File: src/rtl/counter_chain_ctrl.sv
// Sequencer for a chain of 4-bit digit counters: paces counting with a prescaler,
// computes the cascade enables and runs a one-shot load strobe per button press.
module counter_chain_ctrl #(
  parameter int NDIG     = 4,
  parameter int TICK_DIV = 100000000,
  parameter int DIV_W    = 27,
  parameter int IDX_W    = 2
) (
  input  logic              clk,
  input  logic              rst,
  input  logic              run,
  input  logic              sel,
  input  logic              updown,
  input  logic              load_req,
  input  logic [IDX_W-1:0]  load_idx,
  input  logic [4*NDIG-1:0] digits,
  output logic [NDIG-1:0]   dig_en,
  output logic [NDIG-1:0]   dig_load,
  output logic              tick,
  output logic              rollover,
  output logic              busy
);

  typedef enum logic [1:0] {STOP, RUN, LOAD, WAIT_REL} state_t;

  state_t           state_reg, state_next;
  logic [DIV_W-1:0] div_cnt_reg, div_cnt_next;
  logic             load_q_reg;
  logic             rise;
  logic             div_last;
  logic [NDIG-1:0]  term;
  logic [NDIG-1:0]  idx_hit;
  logic [NDIG:0]    chain;

  assign rise     = load_req & ~load_q_reg;
  assign div_last = (div_cnt_reg == DIV_W'(TICK_DIV - 1));

  // chain[i] is set when every digit below i sits at its terminal value
  assign chain[0] = 1'b1;
  generate
    for (genvar gi = 0; gi < NDIG; gi++) begin : g_digit
      assign term[gi] = updown ? (sel ? (digits[4*gi +: 4] == 4'd9) : (digits[4*gi +: 4] == 4'hF))
                               : (digits[4*gi +: 4] == 4'd0);
      assign chain[gi+1] = chain[gi] & term[gi];
      assign idx_hit[gi] = (load_idx == IDX_W'(gi));
    end
  endgenerate

  always_ff @(posedge clk or negedge rst) begin
    if (!rst) begin
      state_reg   <= STOP;
      div_cnt_reg <= '0;
      load_q_reg  <= 1'b0;
    end else begin
      state_reg   <= state_next;
      div_cnt_reg <= div_cnt_next;
      load_q_reg  <= load_req;
    end
  end

  always_comb begin
    state_next   = state_reg;
    div_cnt_next = div_cnt_reg;
    tick         = 1'b0;
    busy         = 1'b0;
    dig_load     = '0;
    case (state_reg)
      STOP: begin
        div_cnt_next = '0;
        if (rise)     state_next = LOAD;
        else if (run) state_next = RUN;
      end
      RUN: begin
        // a press in the tick cycle swallows that tick
        tick = div_last & ~rise;
        if (rise) begin
          state_next   = LOAD;
          div_cnt_next = '0;
        end else if (!run) begin
          state_next   = STOP;
          div_cnt_next = '0;
        end else begin
          div_cnt_next = div_last ? '0 : div_cnt_reg + 1'b1;
        end
      end
      LOAD: begin
        busy         = 1'b1;
        dig_load     = idx_hit;
        div_cnt_next = '0;
        state_next   = WAIT_REL;
      end
      WAIT_REL: begin
        busy         = 1'b1;
        div_cnt_next = '0;
        if (!load_req) state_next = run ? RUN : STOP;
      end
      default: state_next = STOP;
    endcase
  end

  assign dig_en   = {NDIG{tick}} & chain[NDIG-1:0];
  assign rollover = tick & chain[NDIG];

endmodule
File: config.mk
export PLATFORM = ihp-sg13g2
export DESIGN_NAME = counter_chain_ctrl
export DESIGN_NICKNAME = d
export VERILOG_FILES = /design/src/rtl/counter_chain_ctrl.sv
export SDC_FILE = /design/constraint.sdc
export NUM_CORES = 1
export LEC_CHECK = 0
export BUFFER_PORTS_ARGS = -buffer_cell sg13g2_buf_2
export CAP_MARGIN = 5
export CELL_PAD_IN_SITES_DETAIL_PLACEMENT = 1
export CELL_PAD_IN_SITES_GLOBAL_PLACEMENT = 1
export CORE_UTILIZATION = 30
export CTS_CLUSTER_SIZE = 7
export DETAILED_ROUTE_END_ITERATION = 16
export GPL_TIMING_DRIVEN = 1
export MAX_ROUTING_LAYER = Metal4
export PLACE_DENSITY = 0.68
export SKIP_CTS_REPAIR_TIMING = 1
export SLEW_MARGIN = 20
export SYNTH_ARGS = -nofsm -noshare
export SYNTH_HDL_FRONTEND = slang
export SYNTH_SLANG_ARGS = --single-unit
File: constraint.sdc
create_clock -name clk -period 1.45 [get_ports clk]
set_input_delay 0.145 -clock clk [delete_from_list [all_inputs] [get_ports clk]]
set_output_delay 0.145 -clock clk [all_outputs]
set_load 0.01 [all_outputs]
# After elaboration in Yosys (flattened, before gate mapping)
# Index checks and enable logic that the tools add are counted.
# W data, S select, Z words.
[op_classes]
bitwise_logic = 9
addsub = 1
n_reduce_logical = 9
muxes = 22
n_eq_ne = 18
[op_table]
columns = ["operator", "n"]
rows = [
  ["$mux W27", 3],
  ["$pmux W27 S2", 1],
  ["$eq A4 B4 Y1 const B", 8],
  ["$add A27 B1 Y27 const B", 1],
  ["$eq A27 B27 Y1 const B", 1],
  ["$logic_not A4 Y1", 4],
  ["$mux W1", 11],
  ["$mux W2", 5],
  ["$eq A2 B2 Y1 const B", 4],
  ["$pmux W2 S4", 1],
  ["$and A1 B1 Y1", 6],
  ["$ne A3 B3 Y1 const B", 2],
  ["$and A4 B4 Y4", 1],
  ["$eq A2 B1 Y1 const B", 2],
  ["$logic_not A2 Y1", 2],
  ["$mux W4", 1],
  ["$reduce_and A3 Y1", 1],
  ["$reduce_or A3 Y1", 1],
  ["$ne A2 B2 Y1 const B", 1],
  ["$not A1 Y1", 2],
  ["$reduce_or A2 Y1", 1],
]
[totals]
inputBits = 24
reg_bits = 30
elab_cells = 62
output_inout_bits = 11

# Depth between registers and ports, before layout
# Gate-level depths: netlist of the first run.
[depth]
depth_word = 7
mapped_depth = 7
ltp_nobuf = 5

# Least setup slack after synthesis of the first run
# No wires, ideal clock.
[synth_timing]
path_type = "flip-flop to output port"
start = "register div_cnt_reg[21]"
end = "output port rollover"
required_ps = 1305
path_stages_with_launch = 6
arrival_ps = 1067
path_buffers = 0
slack_ps = 238
path_cell_list = "dfrbpq_1 -> and4_2 -> nand4_1 -> nor4_2 -> o21ai_1 -> nor3_1"
[synth_between]
elab_chain_cells = 4
[synth_rtl]
columns = ["item", "line_no", "text"]
rows = [
  ["from (decl)", "27", "logic [DIV_W-1:0] div_cnt_reg, div_cnt_next;"],
  ["from (signal assigned)", "56", "div_cnt_reg <= div_cnt_next;"],
  ["$eq A27 B27 Y1", "36", "assign div_last = (div_cnt_reg == DIV_W'(TICK_DIV - 1));"],
  ["$and A1 B1 Y1", "75", "tick = div_last & ~rise;"],
  ["$mux W1", "67", "case (state_reg)"],
  ["net tick", "19", "output logic tick,"],
  ["$and A1 B1 Y1", "102", "assign rollover = tick & chain[NDIG];"],
  ["to (decl)", "20", "output logic rollover,"],
]
# The timed path passes the listed nets, and every way through them passes these cells.

# Worst setup path after layout of the first run
[layout_timing]
start = "register div_cnt_reg[2]"
end = "output port dig_en[2]"
[layout_between]
elab_chain_cells = 4
[layout_rtl]
columns = ["item", "line_no", "text"]
rows = [
  ["$eq A27 B27 Y1", "36", ""],
  ["$and A1 B1 Y1", "75", ""],
  ["$mux W1", "67", ""],
  ["$and A4 B4 Y4", "101", "assign dig_en = {NDIG{tick}} & chain[NDIG-1:0];"],
  ["to (decl)", "17", "output logic [NDIG-1:0] dig_en,"],
]
# Every way passes these cells.

==> flow_summary_export.csv, run 1 <==
group,metric,value,unit
critical_path,arrival,1.39,ns
finish,stdcell_count,254,
timing,drv_slew,0,
placed_design,portBuffers,34,
global_route,overflow,0,
placed_design,dp_slack,0.0564,ns
logic_synthesis,synth.net_count,213,
clock_tree,htreeDepth,3,
logic_synthesis,synth.largest_area_cell,"dfrbpq_1",
clock_tree,ctsLongestPathBuffers,2,
global_route,grt_pass1_wl,9.32,mm
logic_synthesis,ys_top_cells_by_area,"dfrbpq_1, xor2_1, nor2_1, nand3_1, nand2_1",
timing,setup_viol,4,
outcome,violations,"negative setup slack",
floorplanning,die_y,137,um
logic_synthesis,yosysWarnings,1,
floorplanning,die_w,137,um
timing,max_clock_freq,652,MHz
detailed_routing,firstDrtPassIters,4,
critical_path,crit_fanout,4,
pwr,internal_power,1.40,mW
critical_path,crit_family,"simple AND/OR/NAND/NOR gates",
finish,multi_input_area,1480,um2
outcome,status,"complete, but fails checks",
min_path,hold_path_startpoint,"load_req",
detailed_routing,drc_errors,0,
pwr,power_frac_clock,0.258,
clock_tree,clk_latency,0.22,ns
timing,finalCriticalPeriod,1.53,ns
pwr,vdd_drop_max,2.64,mV
critical_path,crit_slowest_cell,"dfrbpq_2",
global_route,antenna_found_initial,0,
timing,tightest_slew,0.265,ns
finish,drive_gt1_frac,0.268,
logic_synthesis,synth_top_area_share,0.474,
finish,area_growth,19.0,%
critical_path,cpMostUsedCell,"buf_2",
finish,final_common_cell,"buf_2",
timing,finalHoldViolCount,0,
timing,slew_headroom,0.894,
critical_path,start_kind,"flop",
finish,stdcell_area,3690,um2
pwr,power_density,450,nW/um2
global_route,grt_max_degree,9,
finish,ff_latch_area,1500,um2
pwr,p_seq_frac,0.685,
detailed_routing,antenna_left,0,
critical_path,timing.rr.start,"div_cnt_reg[2]",
critical_path,end_kind,"output pin",
critical_path,reg2reg_depth,7,
detailed_routing,viasPerCell,5.63,
logic_synthesis,avgSynthCellArea,16.4,um2
floorplanning,initial_core_util,0.312,
logic_synthesis,synth_area,3100,um2
clock_tree,tritoncts,"done",
logic_synthesis,ys_ff_latch,30,
detailed_routing,vias,1429,
floorplanning,core-area,9950,um2
critical_path,cp_num_buf_inv,2,
logic_synthesis,ys_seq_area_frac,0.474,
pwr,swShare,0.155,
finish,largest_reg_flops,27,
pwr,pwr-share-comb,0.057,
critical_path,crit_required,1.31,ns
timing,fin_setup_tns,-0.269,ns
min_path,whs_path_depth,1,
timing,rsz0062_at_grt,"true",
finish,final_cell_mix,"buf_2, nor2_1, buf_1, xor2_1, dfrbpq_2",
critical_path,crit_chain,"and4_2 -> nand4_1 -> nor4_2 -> o21ai_1 -> buf_2 -> nor2b_1 -> buf_2",
critical_path,slowest_delay,0.21,ns
floorplanning,tap_cells,0,
run,maxCapViolations,0,
placed_design,gp_congestion,0.623,
timing,fin_worst_skew,0.00414,ns
critical_path,critPathKind,"flop to output pin",
critical_path,r2r-end,"div_cnt_reg[24]",
finish,num_antenna_cells,0,
placed_design,placed_area,3380,um2
global_route,grt_pass1_vias,1523,
min_path,holdPathEnd,"load_q_reg",
clock_tree,cts_buffers,9,
floorplanning,row_count,26,
logic_synthesis,synthDistinctLibCells,28,
pwr,leakage,382,nW
detailed_routing,drt_iter0_drc,57,
timing,drv_fanout,0,
global_route,grtUsageTotal,0.0633,
detailed_routing,routed_wl,5.97,mm
critical_path,r2r_slack,0.08,ns
timing,period_share,1.06,
finish,num-nets-final,278,
finish,num-fill-cells,725,
min_path,hold_class,"input pin to flop",
clock_tree,cts_sinks,30,
timing,setup_ws,-0.0845,ns
logic_synthesis,syn-instance-count,189,
placed_design,place_inst,225,
clock_tree,root_buffer,"buf_4",
detailed_routing,wl_per_cell,23.5,um
floorplanning,dieArea,18700,um2
floorplanning,num_io_pins,35,
pwr,p_switching,0.258,mW
clock_tree,path_clk_slew,0.04,ns
placed_design,dp_hpwl,4.57,mm
## power groups by stage
stage | Sequential [mW] | Combinational (mW) | Clock (mW)
4_1_cts | 1.13 | 0.0964 | 0.442
3_5_place_dp | 1.15 | 0.0965 | 0
3_3_place_gp | 1.15 | 0.0946 | 0
5_1_grt | 1.14 | 0.107 | 0.479
6_report | 1.14 | 0.0943 | 0.428
2_1_floorplan | 1.15 | 0.0391 | 0
## metal layers
metal   global-route usage  up-vias  routed length, um
Metal1                   -      801                  -
Metal2               0.118      618               3630
Metal3              0.0697       10               2300
Metal4                   0        0                 34
Metal5                   -        -                  0
## worst max path at each step
stage / startpoint / to / slack [ns] / cells past startpoint
after floorplan: div_cnt_reg[21] / rollover / 0.24 / 5
after global placement: div_cnt_reg[1] / rollover / 0.15 / 6
after detailed placement: div_cnt_reg[1] / rollover / 0.06 / 6
after CTS: div_cnt_reg[13] / rollover / -0.22 / 6
after global routing: div_cnt_reg[13] / dig_en[2] / -0.19 / 7
final: div_cnt_reg[2] / dig_en[2] / -0.08 / 7
## stage by stage
step | hold WS [ns] | power (mW) | util
after detailed placement | 0.254 | 1.24 | 0.340
final | 0.0238 | 1.66 | 0.371
after global placement | 0.254 | 1.24 | 0.340
after floorplan | 0.177 | 1.19 | -
after global routing | 0.000195 | 1.72 | 0.371
after CTS | 0.0136 | 1.67 | 0.354
## final cells by class
type	instances	share of cell area
clock buffers	9	0.0354
clock inverters	2	0.00295
inverters	7	0.0103
multi-input cells	144	0.401
flip-flops and latches	30	0.406
repair buffers	62	0.144
## synthesized netlist by cell type
cell / count
a21oi_1: 3
a22oi_1: 1
and2_1: 3
and3_1: 4
and4_1: 4
and4_2: 2
buf_1: 3
buf_16: 1
buf_2: 3
buf_8: 1
dfrbpq_1: 30
inv_1: 7
mux2_1: 2
nand2_1: 15
nand2b_1: 1
nand3_1: 14
nand3b_1: 2
nand4_1: 9
nor2_1: 33
nor2b_1: 4
nor3_1: 10
nor4_1: 1
nor4_2: 2
o21ai_1: 6
or2_1: 3
or4_1: 1
xnor2_1: 6
xor2_1: 18
## logic make-up after synthesis
group                     after synthesis  share of synthesized area
DFF                                    30                      0.474
muxes                                   2                     0.0117
xor gates and xnor gates               24                      0.112
buffers and inverters                  15                     0.0503
and+or+nand+nor                       108                      0.322
AOI/OAI and AO/OA                      10                     0.0298
(Power assumes the default switching activity.)
==> run 2, diff against run 1 <==
Settings changed: CORE_MARGIN set to 22.
==> run 2 against run 1 <==
  * The run still ends with negative setup slack unresolved
  * Sequential share of layout area is 0.61 points higher
  * Clock power is 2% lower
  * Critical path type unchanged
  * Largest power group unchanged
  * Via count is 1.0% lower
  * Wire length is 1.4% higher
==> flow_summary_export.csv, run 2 (synthesized netlist as in run 1, its figures left out) <==
group,metric,value,unit
critical_path,arrival,1.40,ns
timing,drv_fanout,0,
timing,slew_headroom,0.901,
timing,fin_setup_tns,-0.291,ns
floorplanning,num_io_pins,35,
placed_design,portBuffers,34,
global_route,grt_pass1_vias,1552,
clock_tree,tritoncts,"done",
floorplanning,dieArea,21200,um2
placed_design,gp_congestion,0.586,
finish,final_common_cell,"buf_2",
placed_design,dp_hpwl,4.77,mm
detailed_routing,wl_metal2,3.82,mm
critical_path,start_kind,"flop",
finish,drive_gt1_frac,0.240,
floorplanning,die_y,146,um
min_path,hold_class,"input pin to flop",
clock_tree,htreeDepth,3,
placed_design,place_inst,226,
detailed_routing,route.top_layer_used,"Metal4",
finish,final_cell_mix,"buf_2, nor2_1, dfrbpq_1, xor2_1, buf_1",
detailed_routing,wl_per_cell,24.6,um
pwr,power_density,459,nW/um2
clock_tree,path_clk_slew,0.03,ns
clock_tree,clk_latency,0.22,ns
detailed_routing,firstDrtPassIters,4,
global_route,overflow,0,
detailed_routing,drc_errors,0,
clock_tree,cts_sinks,30,
outcome,status,"complete, but fails checks",
timing,drv_slew,0,
timing,tightest_slew,0.248,ns
detailed_routing,wl_metal4,31,um
critical_path,slowest_delay,0.21,ns
critical_path,crit_fanout,4,
timing,finalCriticalPeriod,1.55,ns
detailed_routing,antenna_left,0,
floorplanning,core-area,9950,um2
critical_path,crit_slowest_cell,"and4_2",
floorplanning,row_count,26,
outcome,violations,"negative setup slack",
global_route,antenna_found_initial,0,
timing,period_share,1.07,
critical_path,crit_required,1.31,ns
run,maxCapViolations,0,
critical_path,crit_chain,"and4_2 -> nand4_1 -> nor4_2 -> o21ai_1 -> nor3_1 -> buf_2",
timing,fin_worst_skew,0.00306,ns
detailed_routing,drt_iter0_drc,68,
timing,setup_ws,-0.0986,ns
timing,finalHoldViolCount,0,
clock_tree,cts_buffers,9,
clock_tree,root_buffer,"buf_4",
finish,area_growth,16.3,%
detailed_routing,wl_metal3,2.20,mm
global_route,grt_max_degree,9,
pwr,vdd_drop_max,3.06,mV
critical_path,end_kind,"output pin",
finish,stdcell_count,246,
floorplanning,tap_cells,0,
clock_tree,ctsLongestPathBuffers,2,
global_route,grtUsageTotal,0.0562,
timing,rsz0062_at_grt,"true",
critical_path,critPathKind,"flop to output pin",
detailed_routing,routed_wl,6.05,mm
floorplanning,die_w,146,um
pwr,leakage,388,nW
detailed_routing,vias,1414,
floorplanning,initial_core_util,0.312,
timing,setup_viol,4,
timing,max_clock_freq,646,MHz
placed_design,dp_slack,0.0980,ns
global_route,grt_pass1_wl,9.45,mm
detailed_routing,viasPerCell,5.75,
finish,num_antenna_cells,0,
finish,largest_reg_flops,27,
finish,num-nets-final,270,
[run 2: cell types whose count changed in the layout (fill, tap and decap cells not counted), sizes merged]
cell | previous run | this run
buf | 71 | 63
[run 2: stage by stage]
step | area [um2] | hold WS (ns) | total power [mW] | utilization
after floorplan | 3100 | 0.177 | 1.19 | -
after global placement | 3380 | 0.254 | 1.24 | 0.340
after detailed placement | 3380 | 0.253 | 1.25 | 0.340
after CTS | 3520 | 0.0149 | 1.67 | 0.354
after global routing | 3610 | 0.00507 | 1.71 | 0.362
final | 3610 | 0.0283 | 1.66 | 0.362
[run 2: power breakdown]
| group | total (mW) | switching (mW) | internal (mW) |
|---|---|---|---|
| registers | 1.14 | 0.00634 | 1.13 |
| clock network | 0.420 | 0.189 | 0.230 |
| logic | 0.0996 | 0.0576 | 0.0420 |
| total | 1.66 | 0.253 | 1.40 |
[run 2: layout make-up]
cell class / instances / area, um2
Timing Repair Buffer: 54 / 463
Multi-Input combinational cell: 144 / 1480
Fill cell: 719 / 6350
Inverter: 7 / 38.1
Clock inverter: 2 / 10.9
Sequential cell: 30 / 1490
Clock buffer: 9 / 131
[run 2: path summary, 6_finish.rpt]
path | cells past startpoint | endpoint | slack [ns] | from
setup / recovery | 6 | rollover | -0.1 | div_cnt_reg[3]
hold / removal | 1 | load_q_reg | 0.03 | load_req
setup reg to reg | 6 | div_cnt_reg[12] | 0.20 | div_cnt_reg[2]
hold reg to reg | 2 | div_cnt_reg[5] | 0.33 | div_cnt_reg[5]
max in group asynchronous | 2 | div_cnt_reg[16] | 1.00 | rst
min in group asynchronous | 1 | div_cnt_reg[12] | 0.16 | rst
[run 2: per-layer routing]
metal   up-vias  global-route usage
Metal1      781                   -
Metal2      621               0.110
Metal3       12              0.0579
Metal4        0                   0
Metal5        -                   -
[run 2: critical path, delay by kind of cell (launching register included)]
kind | cells | cell delay (ns)
and+or+nand+nor | 4 | 0.75
DFF | 1 | 0.20
AOI/OAI and AO/OA | 1 | 0.13
buffers and inverters | 1 | 0.11
==> run 3, diff against run 2 <==
Settings changed: ABC_AREA set to 1, CORE_UTILIZATION 30 to 42, PLACE_DENSITY 0.68 to 0.9, SKIP_LAST_GASP set to 1.
==> run 3 against run 2 <==
  * The flow still finishes with violations (negative setup slack)
  * Sequential power grew 4%
  * Utilization increased by 20 points
  * Clock power up 15%
  * First-iteration DRC count down 1.5%
  * Clock skew increased by 0.0052 ns
  * Via count grew 18%
  * Total power up 15%
  * Synthesized area is 4.9% lower
  * Sequential cell count unchanged
  * Worst setup slack got worse by 0.16 ns
  * Final cell count is 21% higher
==> flow_summary_export.csv, run 3 <==
group,metric,value,unit
floorplanning,initial_core_util,0.445,
detailed_routing,wl_per_cell,24.0,um
timing,max_clock_freq,587,MHz
detailed_routing,firstDrtPassIters,4,
pwr,vdd_drop_max,2.94,mV
detailed_routing,routed_wl,7.13,mm
floorplanning,dieArea,16300,um2
timing,setup_viol,18,
clock_tree,cts_buffers,9,
clock_tree,cts_sinks,30,
clock_tree,root_buffer,"buf_4",
timing,period_share,1.17,
timing,fin_worst_skew,0.00826,ns
finish,num_antenna_cells,0,
run,maxCapViolations,0,
timing,finalCriticalPeriod,1.70,ns
finish,final_common_cell,"buf_1",
logic_synthesis,synth_top_area_share,0.498,
logic_synthesis,synth_ff_type,"dfrbpq_1",
logic_synthesis,synth_area,2950,um2
floorplanning,num_io_pins,35,
finish,drive_gt1_frac,0.219,
timing,setup_ws,-0.254,ns
critical_path,reg2reg_depth,13,
critical_path,critPathKind,"flop to flop",
logic_synthesis,avgSynthCellArea,13.9,um2
logic_synthesis,syn-instance-count,212,
timing,tightest_slew,0.246,ns
pwr,finalPower,1.90,mW
logic_synthesis,synthTopCellsByCount,"nor2_1, inv_1, nor3_1, dfrbpq_1, nand2_1",
logic_synthesis,synth.net_count,236,
logic_synthesis,synth.largest_area_cell,"dfrbpq_1",
placed_design,dp_hpwl,5.15,mm
critical_path,arrival,1.80,ns
min_path,hold_path_startpoint,"load_req",
placed_design,dp_slack,-0.125,ns
global_route,overflow,0,
logic_synthesis,yosysWarnings,1,
critical_path,crit_required,1.54,ns
finish,final_cell_mix,"buf_1, inv_1, nor2_1, buf_2, nor3_1",
critical_path,end_kind,"flop",
placed_design,portBuffers,34,
logic_synthesis,yosysMostFrequentCell,"nor2_1",
timing,holdWs,0.0238,ns
pwr,leakage,157,nW
min_path,hold_class,"input pin to flop",
critical_path,crit_fanout,5,
global_route,grt_max_degree,9,
clock_tree,htreeDepth,3,
floorplanning,row_count,21,
pwr,power_density,505,nW/um2
timing,drv_fanout,0,
floorplanning,core-area,6630,um2
detailed_routing,drt_iter0_drc,67,
outcome,violations,"negative setup slack",
clock_tree,path_clk_slew,0.04,ns
logic_synthesis,ys_ff_latch,30,
finish,final_util,0.566,
floorplanning,tap_cells,0,
clock_tree,clk_latency,0.22,ns
detailed_routing,vias,1669,
global_route,antenna_found_initial,0,
detailed_routing,drc_errors,0,
detailed_routing,viasPerCell,5.62,
logic_synthesis,ys_top_cells_by_area,"dfrbpq_1, nor2_1, nor3_1, inv_1, nand2_1",
min_path,whs_path_depth,1,
timing,finalHoldViolCount,0,
clock_tree,tritoncts,"done",
logic_synthesis,synthDistinctLibCells,20,
finish,area_growth,27.2,%
critical_path,start_kind,"flop",
timing,rsz0062_at_grt,"true",
critical_path,timing.rr.start,"div_cnt_reg[1]",
global_route,grtUsageTotal,0.0826,
critical_path,startpoint,"div_cnt_reg[1]",
finish,num-nets-final,316,
clock_tree,ctsLongestPathBuffers,2,
timing,slew_headroom,0.902,
timing,drv_slew,0,
floorplanning,die_w,128,um
floorplanning,die_y,128,um
logic_synthesis,ys_seq_area_frac,0.498,
timing,fin_setup_tns,-2.42,ns
detailed_routing,antenna_left,0,
finish,largest_reg_flops,27,
placed_design,gp_congestion,0.716,
global_route,grt_pass1_wl,10.8,mm
outcome,status,"complete, but fails checks",
global_route,grt_pass1_vias,1765,
==> run 3: cell types whose count changed after synthesis, moves of 4 or more <==
cell     delta
xnor2_1     -6
nor3_2      +5
nor3_1     +22
a21oi_1     +4
nand3_1     -9
nand2_1     +5
nor4_1      +4
inv_1      +28
and3_1      -4
xor2_1     -18
nand4_1     -6
nor2_1      +8
==> run 3: report_power, final <==
| group | internal, mW | switching, mW |
|---|---|---|
| combinational | 0.0834 | 0.138 |
| clock | 0.269 | 0.214 |
| sequential | 1.17 | 0.0243 |
| total | 1.52 | 0.377 |
==> run 3: layout make-up <==
cell class / instances / area (um2)
Clock buffer: 14 / 167
Inverter: 35 / 192
Multi-Input combinational cell: 144 / 1320
Sequential cell: 30 / 1470
Clock inverter: 2 / 10.9
Timing Repair Buffer: 72 / 595
Fill cell: 514 / 2880
==> run 3: worst paths after layout <==
| check | to | slack [ns] |
|---|---|---|
| max reg2reg | div_cnt_reg[24] | -0.25 |
| max in group asynchronous | div_cnt_reg[15] | 1.00 |
| min in group asynchronous | div_cnt_reg[3] | 0.13 |
| max | div_cnt_reg[24] | -0.25 |
| min reg2reg | div_cnt_reg[26] | 0.31 |
| min | load_q_reg | 0.02 |
==> run 3: through the flow <==
stage / std cells / area, um2
2_1_floorplan: 212 / 2960
3_3_place_gp: 272 / 3460
6_report: 297 / 3750
4_1_cts: 288 / 3640
3_5_place_dp: 272 / 3460
5_1_grt: 297 / 3750
==> run 3: kinds of logic after synthesis <==
kind of cell	synth area share
buffers and inverters	0.0720
AO/OA/AOI/OAI	0.0645
AND/OR/NAND/NOR	0.365
flip-flops	0.498
==> run 3: layer usage <==
metal	up-vias	wire length, um	global-route usage
Metal5	-	0	-
Metal4	0	205	0
Metal3	31	3130	0.0964
Metal2	752	3790	0.147
Metal1	886	-	-
==> run 3: critical path, stage by stage (launching register included) <==
cell	delay, ns
dfrbpq_2	0.19
nand2_2	0.06
nor3_2	0.09
nand4_1	0.18
buf_1	0.14
nor3_2	0.09
nand4_1	0.15
nor3_2	0.12
nand3_1	0.10
buf_4	0.11
nor3_2	0.14
buf_1	0.12
nor2_1	0.04
nor3_1	0.09
